$ cat config.mk
export PLATFORM = asap7
export DESIGN_NAME = traffic_light_controller
export DESIGN_NICKNAME = d
export VERILOG_FILES = /design/src/rtl/traffic_light_controller.sv
export SDC_FILE = /design/constraint.sdc
export NUM_CORES = 1
export LEC_CHECK = 0
export ABC_AREA = 0
export BUFFER_PORTS_ARGS = -buffer_cell BUFx2_ASAP7_75t_R
export CAP_MARGIN = 20
export CORE_MARGIN = 1
export CORE_UTILIZATION = 57
export CORNER = WC
export DETAILED_ROUTE_END_ITERATION = 6
export PLACE_DENSITY_LB_ADDON = 0.1
export SLEW_MARGIN = 20
export SYNTH_ARGS = -nofsm -noshare
export SYNTH_HDL_FRONTEND = slang
export SYNTH_SLANG_ARGS = --single-unit
$ cat constraint.sdc
# times in ps, capacitances in fF
create_clock -name clk -period 507 [get_ports clk]
set_clock_uncertainty 10 [all_clocks]
set_input_delay 50.7 -clock clk [delete_from_list [all_inputs] [get_ports clk]]
set_output_delay 50.7 -clock clk [all_outputs]
set_load 2 [all_outputs]
$ cat src/rtl/traffic_light_controller.sv
// Two-road traffic-light sequencer: Moore FSM over four phases with a per-phase
// second counter; main-road congestion may extend main GO and cut side GO short.
module traffic_light_controller #(
    parameter int MAIN_GO      = 40,
    parameter int MAIN_GO_EXT  = 60,
    parameter int SIDE_GO      = 20,
    parameter int SIDE_GO_CONG = 10,
    parameter int ATT          = 5,
    parameter int CNT_W        = 7
) (
    input  logic       clk,
    input  logic       rst_n,
    input  logic       cong,
    output logic [1:0] main_state,
    output logic [1:0] side_state
);

    localparam logic [1:0] LAMP_STOP     = 2'b00;
    localparam logic [1:0] LAMP_STOP_ATT = 2'b01;
    localparam logic [1:0] LAMP_GO       = 2'b10;
    localparam logic [1:0] LAMP_GO_ATT   = 2'b11;

    localparam logic [CNT_W-1:0] MAIN_LAST     = CNT_W'(MAIN_GO - 1);
    localparam logic [CNT_W-1:0] MAIN_EXT_LAST = CNT_W'(MAIN_GO_EXT - 1);
    localparam logic [CNT_W-1:0] SIDE_LAST     = CNT_W'(SIDE_GO - 1);
    localparam logic [CNT_W-1:0] SIDE_CUT_MIN  = CNT_W'(SIDE_GO_CONG - 1);
    localparam logic [CNT_W-1:0] ATT_LAST      = CNT_W'(ATT - 1);

    typedef enum logic [1:0] {
        S0 = 2'd0,  // main GO, side STOP
        S1 = 2'd1,  // main GO_ATT, side STOP_ATT
        S2 = 2'd2,  // main STOP, side GO
        S3 = 2'd3   // main STOP_ATT, side GO_ATT
    } phase_t;

    phase_t           phase_reg, phase_next;
    logic [CNT_W-1:0] cnt_reg, cnt_next;
    logic             ext_reg, ext_next;
    logic             leave;

    always_ff @(posedge clk or negedge rst_n) begin
        if (!rst_n) begin
            phase_reg <= S0;
            cnt_reg   <= '0;
            ext_reg   <= 1'b0;
        end else begin
            phase_reg <= phase_next;
            cnt_reg   <= cnt_next;
            ext_reg   <= ext_next;
        end
    end

    always_comb begin
        phase_next = phase_reg;
        ext_next   = ext_reg;
        leave      = 1'b0;
        case (phase_reg)
            S0: begin
                // Congestion only matters on the last base second; once extended it is latched.
                if (ext_reg) begin
                    leave = (cnt_reg == MAIN_EXT_LAST);
                end else if (cnt_reg == MAIN_LAST) begin
                    if (cong) ext_next = 1'b1;
                    else      leave    = 1'b1;
                end
                if (leave) phase_next = S1;
            end
            S1: begin
                leave = (cnt_reg == ATT_LAST);
                if (leave) phase_next = S2;
            end
            S2: begin
                leave = (cnt_reg == SIDE_LAST) || (cong && (cnt_reg >= SIDE_CUT_MIN));
                if (leave) phase_next = S3;
            end
            S3: begin
                leave = (cnt_reg == ATT_LAST);
                if (leave) phase_next = S0;
            end
            default: begin
                leave      = 1'b1;
                phase_next = S0;
            end
        endcase
        if (leave) ext_next = 1'b0;
        cnt_next = leave ? '0 : cnt_reg + 1'b1;
    end

    always_comb begin
        main_state = LAMP_GO;
        side_state = LAMP_STOP;
        case (phase_reg)
            S0: begin main_state = LAMP_GO;       side_state = LAMP_STOP;     end
            S1: begin main_state = LAMP_GO_ATT;   side_state = LAMP_STOP_ATT; end
            S2: begin main_state = LAMP_STOP;     side_state = LAMP_GO;       end
            S3: begin main_state = LAMP_STOP_ATT; side_state = LAMP_GO_ATT;   end
            default: begin main_state = LAMP_GO;  side_state = LAMP_STOP;     end
        endcase
    end

endmodule

* Yosys cells after proc, flatten, opt, wreduce, memory -nomap -nowiden
Index checks and enable logic that the tools add are counted.
Operators by class: shift-type cells 0, muxes and demuxes 18, multipliers 0, bitwise operators 0, $add $sub $neg 1, magnitude comparators 1, equality and inequality tests 11, reductions and logical operators 6, divide/modulo/power cells 0
Operators with widths (number):
- $pmux 2 s4 | 3
- $eq 7x6->1 const B | 2
- $mux 1 | 9
- $mux 2 | 4
- $ne 2x2->1 const B | 4
- $add 7x1->7 const B | 1
- $eq 7x3->1 const B | 1
- $eq 7x5->1 const B | 1
- $ge 7x4->1 const B | 1
- $mux 7 | 1
- $eq 2x2->1 const B | 2
- $reduce_and 4->1 | 1
- $pmux 1 s3 | 1
- $eq 2x1->1 const B | 1
- $logic_not 2->1 | 1
- $reduce_bool 2->1 | 1
- $reduce_or 2->1 | 1
- $logic_and 1x1->1 | 1
- $logic_or 1x1->1 | 1
Storage, ports and cells: register bits after elaboration 10, bits in read-only memories 0, word-level logic and storage cells 40, memories 0, latch bits 0, memory bits (writable) 0

* Longest topological paths before layout
Gate-level depths: netlist of run 1.
word-level depth 6, mapped depth 7

* Least setup slack after synthesis of run 1
Ideal clock, no wire load.
path type register to register, from register cnt_reg[3], to register cnt_reg[2], data required time 486.4 ps, period minus slack after synthesis 396.6 ps, setup slack 110.4 ps, cell stages (with the launch flop) 7, arrival 376.0 ps, cells stage by stage DFFASRHQNx1 > NAND3x1 > OR5x1 > AO32x1 > BUFx6f > OA211x2 > BUFx6f
Between the ends: word-level cells in the longest chain between the ends 6, elaborated cells between the ends (all ways) 12
RTL lines:
- start, declared | RTL line 37 | logic [CNT_W-1:0] cnt_reg, cnt_next;
- start signal, assigned | RTL line 48 | cnt_reg <= cnt_next;
- parallel branches: the longest is 4 deep, another holds $ge 7x4->1
- $pmux 1 s3 * | RTL line 57 | case (phase_reg)
- $mux 7 * | RTL line 86 | cnt_next = leave ? '0 : cnt_reg + 1'b1;
- net cnt_next[2] | RTL line 37
Mark *: on every way through the listed nets, which the timed path passes. The select of a mux whose other input is x is not followed. A chain may end at the register's enable or synchronous reset.

* Worst setup path in the final report of run 1
from register cnt_reg[1], to register cnt_reg[6]
Between the ends: word-level cells in the longest chain between the ends 6, elaborated cells between the ends (all ways) 13
RTL lines (RTL line):
- parallel branches: the longest is 5 deep, another holds $ge 7x4->1
- $mux 7 * | 86
Every way passes the cells marked *. The select of a mux whose other input is x is not followed.

==> impl_summary.log, run 1 <==
[metrics] number of storage elements in the synthesis netlist: 10
[metrics] start point of the critical path: cnt_reg[1]
[metrics] most frequent cells in the layout: BUFx2, DFFASRHQNx1, TIEHIx1, INVx1, OA211x2
[metrics] floorplan die height: 6.19 um
[metrics] Final Hold Viols: 0
[metrics] critical-path maximum fanout: 9
[metrics] Remaining DRCs: 0
[metrics] critical register-to-register path startpoint: cnt_reg[1]
[metrics] combined buffer and inverter count along the critical path: 0
[metrics] cell count after synthesis: 68
[metrics] post-detailed-placement half-perimeter wirelength: 107 um
[metrics] Rel. slew slack: 52.5%
[metrics] Nets: 83
[metrics] latest clock arrival within the worst-skew pair: 57 ps
[metrics] transition at the pin with the smallest max-transition slack: 152 ps
[metrics] maximum number of pins on one net before global-route repair: 11
[metrics] max reg flops: 7
[metrics] sequential area share after synthesis: 38.0%
[metrics] placeable core region: 16.8 sq um
[metrics] Max-cap violations: 0
[metrics] All-Layer GR Usage: 5.28%
[metrics] CTS-repair resized insts: 0
[metrics] Max Buffers Root-to-Sink: 2
[metrics] Initial DRC Count: 7
[metrics] number of clock sinks: 10
[metrics] final global-route overflow total: 0
[metrics] mean post-synth cell area: 0.147 sq um
[metrics] horizontal die dimension: 6.19 um
[metrics] Setup-failing EPs final: 0
[metrics] worst hold-check path type: input pin to async pin
[metrics] cell at the root of the clock tree: BUFx2
[metrics] remaining antenna violation count: 0
[metrics] Max Freq: 2.43 GHz
[metrics] final wirelength: 143 um
[metrics] critical path, cell by cell: NOR3x1 > AND5x1 > AOI221x1 > OA211x2
[metrics] Final Critical Period: 411 ps
[metrics] hold buffer count at cts: 1
[metrics] worst vdd rail ir drop: 1.99 mV
[metrics] delay-heaviest family, CP: compound AO/OA/AOI/OAI gates
[metrics] portion of synthesized cell area occupied by the leading cell type: 38.0%
[metrics] Syn Std Cell Area: 9.99 sq um
[metrics] area after detailed placement: 10.5 sq um
[metrics] number of buffers created by CTS: 3
[metrics] Total Neg Setup Slack: 0 ps
[metrics] WS Path Type: register to register
[metrics] starting utilization of the core area: 59.3%
[metrics] die footprint: 38.3 sq um
[metrics] buffer count from post-CTS setup fixing: 0
[metrics] outcome: finished, final reports clean
[metrics] type of element capturing the critical path: register
[metrics] fin crit share: 81.1%
[metrics] category of the worst setup path launch point: register
[metrics] Synth area leaders: DFFASRHQNx1, BUFx6f, OA211x2, INVx1, NOR3x1
[metrics] relative area change from synthesis to final layout: 7.59%
[metrics] unique cell type count in the Yosys netlist: 28
[metrics] Main synth FF type: DFFASRHQNx1
[metrics] via count of the first global-routing pass: 560
[metrics] detailed-route wire length per cell: 1.32 um
[metrics] row cnt: 15
[metrics] routability congestion estimate from global placement: 0.461
[metrics] cell at the slowest stage of the critical path: DFFASRHQNx1
[metrics] IO Pins: 7
[metrics] number of iterations in the first detailed-routing pass: 2
[metrics] RSZ-0062 raised after global routing: false
[metrics] cell type with the highest aggregate area in the netlist: DFFASRHQNx1
[metrics] share of synthesized flip-flops with an asynchronous set or reset: 100%
[metrics] clock tree from TritonCTS: built
[metrics] # diodes: 0
[metrics] power density over cell area: 7850 nW/um^2
[metrics] Worst Path Arrival: 429 ps
[metrics] clock slew at the register clock pins of the worst setup and hold paths: 28 ps
[metrics] slowest stage delay, CP: 129 ps
[metrics] Max H-tree Level: 1
[metrics] Static Leak: 0.0973 uW
[metrics] Data required, critical path: 525 ps
[metrics] number of warnings reported in the yosys synthesis log: 1
[metrics] global-route wire length before repair: 235 um
[metrics] final slew viol count: 0
[metrics] Non-Filler Cell Area, Final: 10.7 sq um
[metrics] # port buffers: 6
[metrics] share of layout cells above drive strength 1: 34.6%
[metrics] vias after detailed routing: 616
[metrics] vias per std cell: 5.70
[cell usage after synthesis, drive strengths merged, types with 2 or more instances]
cell / count
AND2: 2
AND3: 3
AND5: 2
AO21: 2
BUF: 9
DFFASRHQN: 10
INV: 10
NAND2: 3
NOR3: 2
OA21: 3
OA211: 4
OR3: 2
OR5: 2
XNOR2: 2
[stage by stage]
step / worst slack, ps / std cells / hold WS, ps / util, % / total power [uW]
6_report: 96.1 / 108 / 3.67 / 63.8 / 84.3
5_1_grt: 82.5 / 108 / 4.31 / 63.8 / 88.1
4_1_cts: 95.8 / 108 / 4.59 / 63.8 / 84.8
3_5_place_dp: 99.0 / 104 / 49.3 / 62.1 / 74.2
3_3_place_gp: 105 / 104 / 49.3 / 62.1 / 74.0
2_1_floorplan: 110 / 77 / 12.5 / - / 81.9
[where the power goes]
group          internal [uW]  switching, uW  total (uW)  leakage [uW]
Combinational           20.8           19.7        40.5        0.0740
Sequential              22.6           10.7        33.4        0.0205
Clock                   4.73           5.68        10.4       0.00283
[area by class of cell]
| class | instances | area (sq um) |
|---|---|---|
| inverters | 10 | 0.452 |
| multi-input cells | 38 | 4.46 |
| repair buffers | 7 | 0.510 |
| flip-flops and latches | 10 | 3.79 |
| fillers | 107 | 6.09 |
| well taps | 30 | 0.875 |
| tie cells | 10 | 0.437 |
| clock buffers | 3 | 0.219 |
[per-layer routing]
| layer | GRT usage (%) | vias to the layer above | wire, um |
|---|---|---|---|
| M1 | - | 242 | - |
| M5 | 3.96 | 0 | 9 |
| M3 | 9.90 | 26 | 71 |
| M7 | 0 | - | 0 |
| M2 | 11.1 | 341 | 51 |
| M4 | 1.17 | 7 | 11 |
| M6 | 0 | 0 | 0 |
[worst paths after layout]
check / to / slack, ps / cells after the start
worst max register to register: cnt_reg[6] / 96 / 4
min in group clk: ext_reg / 44 / 3
max in group asynchronous: cnt_reg[6] / 460 / 2
worst min register to register: ext_reg / 103 / 2
worst max-delay path: cnt_reg[6] / 96 / 4
worst min-delay path: cnt_reg[2] / 4 / 2
[worst register-to-register path: cells and delay by family (launching register included)]
kind	cells	stage delay [ps]
AOI/OAI and AO/OA	2	148
DFF	1	129
and+or+nand+nor	2	95
[logic make-up (layout without fill, tap and decap cells)]
group                     Yosys count  after routing  synth area share [%]
AOI/OAI and AO/OA                  14             14                  17.7
xor gates and xnor gates            3              3                  4.82
buffers and inverters              19             20                  16.9
DFF                                10             10                  38.0
other                               1             10                 0.438
and+or+nand+nor                    21             21                  22.2
No activity file was read; power rests on OpenSTA's default activity.
==> run 2, diff against run 1 <==
==> constraint.sdc (replaced) <==
# times in ps, capacitances in fF
create_clock -name clk -period 410 [get_ports clk]
set_clock_uncertainty 10 [all_clocks]
set_input_delay 41 -clock clk [delete_from_list [all_inputs] [get_ports clk]]
set_output_delay 41 -clock clk [all_outputs]
set_load 2 [all_outputs]
==> impl_summary.log, run 2 (synthesized netlist as in run 1, its figures left out) <==
[metrics] outcome: finished, final reports clean
[metrics] routability congestion estimate from global placement: 0.461
[metrics] row cnt: 15
[metrics] global-route wire length before repair: 254 um
[metrics] final global-route overflow total: 0
[metrics] number of iterations in the first detailed-routing pass: 2
[metrics] starting utilization of the core area: 59.3%
[metrics] vias after detailed routing: 680
[metrics] Nets: 92
[metrics] cell at the root of the clock tree: BUFx2
[metrics] most frequent cells in the layout: BUFx2, DFFASRHQNx1, TIEHIx1, INVx1, OA211x2
[metrics] min setup slack post-route: 13.8 ps
[metrics] floorplan die height: 6.19 um
[metrics] horizontal die dimension: 6.19 um
[metrics] RSZ-0062 raised after global routing: false
[metrics] via count of the first global-routing pass: 603
[metrics] worst hold-check path type: input pin to async pin
[metrics] Rel. slew slack: 67.9%
[metrics] number of buffers created by CTS: 3
[metrics] share of layout cells above drive strength 1: 42.0%
[metrics] Initial DRC Count: 1
[metrics] detailed-route wire length per cell: 1.34 um
[metrics] IO Pins: 7
[metrics] delay-heaviest family, CP: compound AO/OA/AOI/OAI gates
[metrics] relative area change from synthesis to final layout: 17.4%
[metrics] worst-case setup slack after placement: 4.12 ps
[metrics] post-detailed-placement half-perimeter wirelength: 116 um
[metrics] # port buffers: 6
[metrics] most frequent standard cell in the layout excluding fill and tap cells: BUFx2
[metrics] Max Freq: 2.52 GHz
[metrics] combined buffer and inverter count along the critical path: 1
[metrics] vias per std cell: 5.76
[metrics] final wirelength: 158 um
[metrics] placeable core region: 16.8 sq um
[metrics] critical-path maximum fanout: 8
[metrics] fin crit share: 96.6%
[metrics] critical path depth in cells: 4
[metrics] Max-cap violations: 0
[metrics] number of inserted filler cells in the final layout: 96
[metrics] Static Leak: 0.114 uW
[metrics] clock slew at the register clock pins of the worst setup and hold paths: 31 ps
[metrics] Max Buffers Root-to-Sink: 2
[metrics] cell at the slowest stage of the critical path: DFFASRHQNx1
[metrics] worst reg2reg path depth: 4
[metrics] Worst Path Arrival: 437 ps
[metrics] Data required, critical path: 451 ps
[metrics] Final Critical Period: 396 ps
[metrics] type of element capturing the critical path: register
[metrics] worst vdd rail ir drop: 3.43 mV
[metrics] critical path, cell by cell: INVx2 > OR5x1 > AO32x1 > OA211x2
[metrics] category of the worst setup path launch point: register
[metrics] die footprint: 38.3 sq um
[metrics] Remaining DRCs: 0
[metrics] Total Neg Setup Slack: 0 ps
[metrics] remaining antenna violation count: 0
[metrics] power density over cell area: 10600 nW/um^2
[metrics] max reg flops: 7
[metrics] # diodes: 0
[metrics] Setup-failing EPs final: 0
[metrics] slowest stage delay, CP: 127 ps
[metrics] Final Hold Viols: 0
[metrics] maximum number of pins on one net before global-route repair: 11
[metrics] clock tree from TritonCTS: built
[metrics] WS Path Type: register to register
[metrics] final slew viol count: 0
[metrics] number of clock sinks: 10
[metrics] latest clock arrival within the worst-skew pair: 59 ps
[metrics] All-Layer GR Usage: 5.70%
[metrics] Max H-tree Level: 1
[metrics] transition at the pin with the smallest max-transition slack: 103 ps
run 2: changes by cell type in the layout (fill, tap and decap cells not counted):
cell / previous run / this run
BUFx6f: 0 / 2
BUFx2: 10 / 17
BUFx8: 0 / 1
run 2: area by class of cell:
cell class,instances,area [sq um],area share [%]
clock buffer,4,0.394,3.36
inverter,10,0.452,3.86
multi-input combinational,38,4.46,38.1
sequential,10,3.79,32.3
tap,30,0.875,7.46
tie,10,0.437,3.73
timing repair buffer,16,1.31,11.2
run 2: routing by layer:
metal	track usage [%]	routed length [um]	vias to the layer above
M3	11.2	79	30
M4	1.52	13	8
M7	0	0	-
M1	-	-	261
M5	3.24	8	0
M6	0	0	0
M2	12.0	56	381
run 2: what timing repair did:
| action | 4_1_cts | 5_1_grt |
|---|---|---|
| endpoints found under the hold margin | 10 | 0 |
| setup endpoints to repair | 0 | 8 |
| setup buffers | 0 | 4 |
| gates resized for setup | 0 | 0 |
| hold buffers | 2 | 0 |
run 2: path summary, 6_finish.rpt:
| check | startpoint | to | slack, ps |
|---|---|---|---|
| max in group asynchronous | rst_n | ext_reg | 350 |
| worst min-delay path | rst_n | cnt_reg[2] | 15 |
| min in group clk | cong | ext_reg | 33 |
| worst min register to register | ext_reg | ext_reg | 104 |
| worst max register to register | cnt_reg[1] | cnt_reg[6] | 14 |
| worst max-delay path | cnt_reg[1] | cnt_reg[6] | 14 |
run 2: report_power, final:
part           switching [uW]  internal, uW
sequential               9.38          28.0
clock                    7.97          12.2
combinational            31.3          35.1
total                    48.7          75.3
run 2: per-stage QoR:
| stage | hold slack, ps | total power [uW] | area [sq um] | std cells | utilization [%] |
|---|---|---|---|---|---|
| after global routing | 13.8 | 129 | 11.7 | 118 | 69.6 |
| after detailed placement | 39.4 | 95.4 | 10.7 | 108 | 63.8 |
| after floorplan | 2.75 | 101 | 10.4 | 77 | - |
| after CTS | 15.7 | 116 | 11.3 | 114 | 67.0 |
| after global placement | 39.4 | 94.7 | 10.7 | 108 | 63.8 |
| final | 15.1 | 124 | 11.7 | 118 | 69.6 |
run 2: worst reg2reg max path, stage by stage, from the launching register on:
cell	delay, ps
DFFASRHQNx1	127
INVx2	27
OR5x1	82
AO32x1	78
OA211x2	64
==> run 3, diff against run 2 <==
--- a/config.mk
+++ b/config.mk
@@ -8,7 +8,7 @@
 export ABC_AREA = 0
 export BUFFER_PORTS_ARGS = -buffer_cell BUFx2_ASAP7_75t_R
 export CAP_MARGIN = 20
-export CORE_MARGIN = 1
+export CORE_MARGIN = 3
 export CORE_UTILIZATION = 57
 export CORNER = WC
 export DETAILED_ROUTE_END_ITERATION = 6
==> constraint.sdc (replaced) <==
# times in ps, capacitances in fF
create_clock -name clk -period 430 [get_ports clk]
set_clock_uncertainty 10 [all_clocks]
set_input_delay 43 -clock clk [delete_from_list [all_inputs] [get_ports clk]]
set_output_delay 43 -clock clk [all_outputs]
set_load 2 [all_outputs]
==> impl_summary.log, run 3 (synthesized netlist as in run 1, its figures left out) <==
[metrics] outcome: finished, final reports clean
[metrics] latest clock arrival within the worst-skew pair: 57 ps
[metrics] Worst Path Arrival: 431 ps
[metrics] M4 Usage GRT: 0.955%
[metrics] detailed-routed wire length on M3: 75 um
[metrics] worst reg-to-reg setup slack: 17 ps
[metrics] min setup slack post-route: 16.8 ps
[metrics] share of layout cells above drive strength 1: 35.4%
[metrics] relative area change from synthesis to final layout: 7.74%
[metrics] die footprint: 104 sq um
[metrics] critical path, cell by cell: NOR3x1 > AND5x1 > AOI221x1 > OA211x2
[metrics] slowest stage delay, CP: 130 ps
[metrics] detailed-route wire length per cell: 1.49 um
[metrics] final wirelength: 159 um
[metrics] worst vdd rail ir drop: 2.20 mV
[metrics] row cnt: 14
[metrics] Total Neg Setup Slack: 0 ps
[metrics] critical-path maximum fanout: 9
[metrics] vias after detailed routing: 602
[metrics] Nets: 84
[metrics] number of clock sinks: 10
[metrics] Rel. slew slack: 52.8%
[metrics] IO Pins: 7
[metrics] Initial DRC Count: 10
[metrics] maximum number of pins on one net before global-route repair: 11
[metrics] transition at the pin with the smallest max-transition slack: 151 ps
[metrics] most frequent standard cell in the layout excluding fill and tap cells: BUFx2
[metrics] clock tree from TritonCTS: built
[metrics] global routing M2 resource utilization: 4.20%
[metrics] category of the worst setup path launch point: register
[metrics] cell at the slowest stage of the critical path: DFFASRHQNx1
[metrics] clock slew at the register clock pins of the worst setup and hold paths: 29 ps
[metrics] end-of-flow core utilization: 68.5%
[metrics] tightest hold margin: 18.1 ps
[metrics] # port buffers: 6
[metrics] Max H-tree Level: 1
[metrics] cell at the root of the clock tree: BUFx2
[metrics] floorplan die height: 10.2 um
[metrics] worst-case setup slack after placement: 20.2 ps
[metrics] M2 wire length: 68 um
[metrics] Data required, critical path: 448 ps
[metrics] vias per std cell: 5.63
[metrics] power density over cell area: 9280 nW/um^2
[metrics] post-detailed-placement half-perimeter wirelength: 124 um
[metrics] global-route wire length before repair: 249 um
[metrics] placeable core region: 15.7 sq um
[metrics] Remaining DRCs: 0
[metrics] Detail Route M4 WL: 7 um
[metrics] Final Hold Viols: 0
[metrics] final global-route overflow total: 0
[metrics] RSZ-0062 raised after global routing: false
[metrics] max reg flops: 7
[metrics] number of iterations in the first detailed-routing pass: 2
[metrics] fin crit share: 96.1%
[metrics] final slew viol count: 0
[metrics] routability congestion estimate from global placement: 0.474
[metrics] starting utilization of the core area: 63.5%
[metrics] Max Freq: 2.42 GHz
[metrics] Final Critical Period: 413 ps
[metrics] layer with the highest usage: M2
[metrics] Non-Filler Cell Area, Final: 10.8 sq um
[metrics] type of element capturing the critical path: register
[metrics] most frequent cells in the layout: BUFx2, DFFASRHQNx1, TIEHIx1, INVx1, OA211x2
[metrics] worst hold-check path type: input pin to async pin
[metrics] Max-cap violations: 0
[metrics] All-Layer GR Usage: 1.92%
[metrics] WS Path Type: register to register
[metrics] area after detailed placement: 10.4 sq um
[metrics] Setup-failing EPs final: 0
[metrics] horizontal die dimension: 10.2 um
[metrics] # diodes: 0
[metrics] number of buffers created by CTS: 3
[metrics] Static Leak: 0.0983 uW
[metrics] M3 Resource Use GR: 3.27%
[metrics] Max Buffers Root-to-Sink: 2
[metrics] remaining antenna violation count: 0
[metrics] via count of the first global-routing pass: 580
==> run 3: cell types whose count changed in the layout (fill, tap and decap cells not counted), sizes merged <==
cell / previous run / this run
BUF: 20 / 11
==> run 3: worst paths after layout <==
kind                            start         end  depth (start not counted)
min                             rst_n  cnt_reg[2]                          3
max reg2reg                cnt_reg[1]  cnt_reg[6]                          4
max in group asynchronous       rst_n  cnt_reg[5]                          3
min in group clk                 cong     ext_reg                          3
min reg2reg                   ext_reg     ext_reg                          2
max                        cnt_reg[1]  cnt_reg[6]                          4
==> run 3: layout make-up <==
class | instances | area, sq um
Multi-Input combinational cell | 38 | 4.46
Clock buffer | 3 | 0.219
Sequential cell | 10 | 3.79
Tie cell | 10 | 0.437
Inverter | 10 | 0.452
Timing Repair Buffer | 8 | 0.583
Tap cell | 28 | 0.816
Fill cell | 95 | 4.96
==> run 3: worst max-delay path, delay by kind of cell, from the launching register on <==
family | cells | cell delay [ps]
compound gates | 2 | 146
flops | 1 | 130
simple gates | 2 | 96
==> run 3: metrics by stage <==
step | instances | power (uW)
2_1_floorplan | 77 | 96.5
3_3_place_gp | 102 | 87.8
3_5_place_dp | 102 | 88.0
4_1_cts | 107 | 100
5_1_grt | 107 | 104
6_report | 107 | 99.9
==> run 3: timing repair <==
action / in CTS / in global routing
gates resized for setup: 0 / 0
setup buffers: 0 / 0
hold endpoints to repair: 10 / 0
hold buffers: 2 / 0
==> run 3: where the power goes <==
group          switching, uW  total (uW)  internal, uW  leakage, uW
Combinational           23.2        47.9          24.6       0.0749
Clock                   6.77        12.4          5.58      0.00283
Sequential              12.9        39.6          26.7       0.0205
==> run 3: metal layers <==
metal / up-vias / part of all wire [%]
M7: - / 0
M4: 9 / 4.4
M2: 329 / 43
M5: 0 / 4.4
M1: 244 / -
M3: 20 / 47
M6: 0 / 0
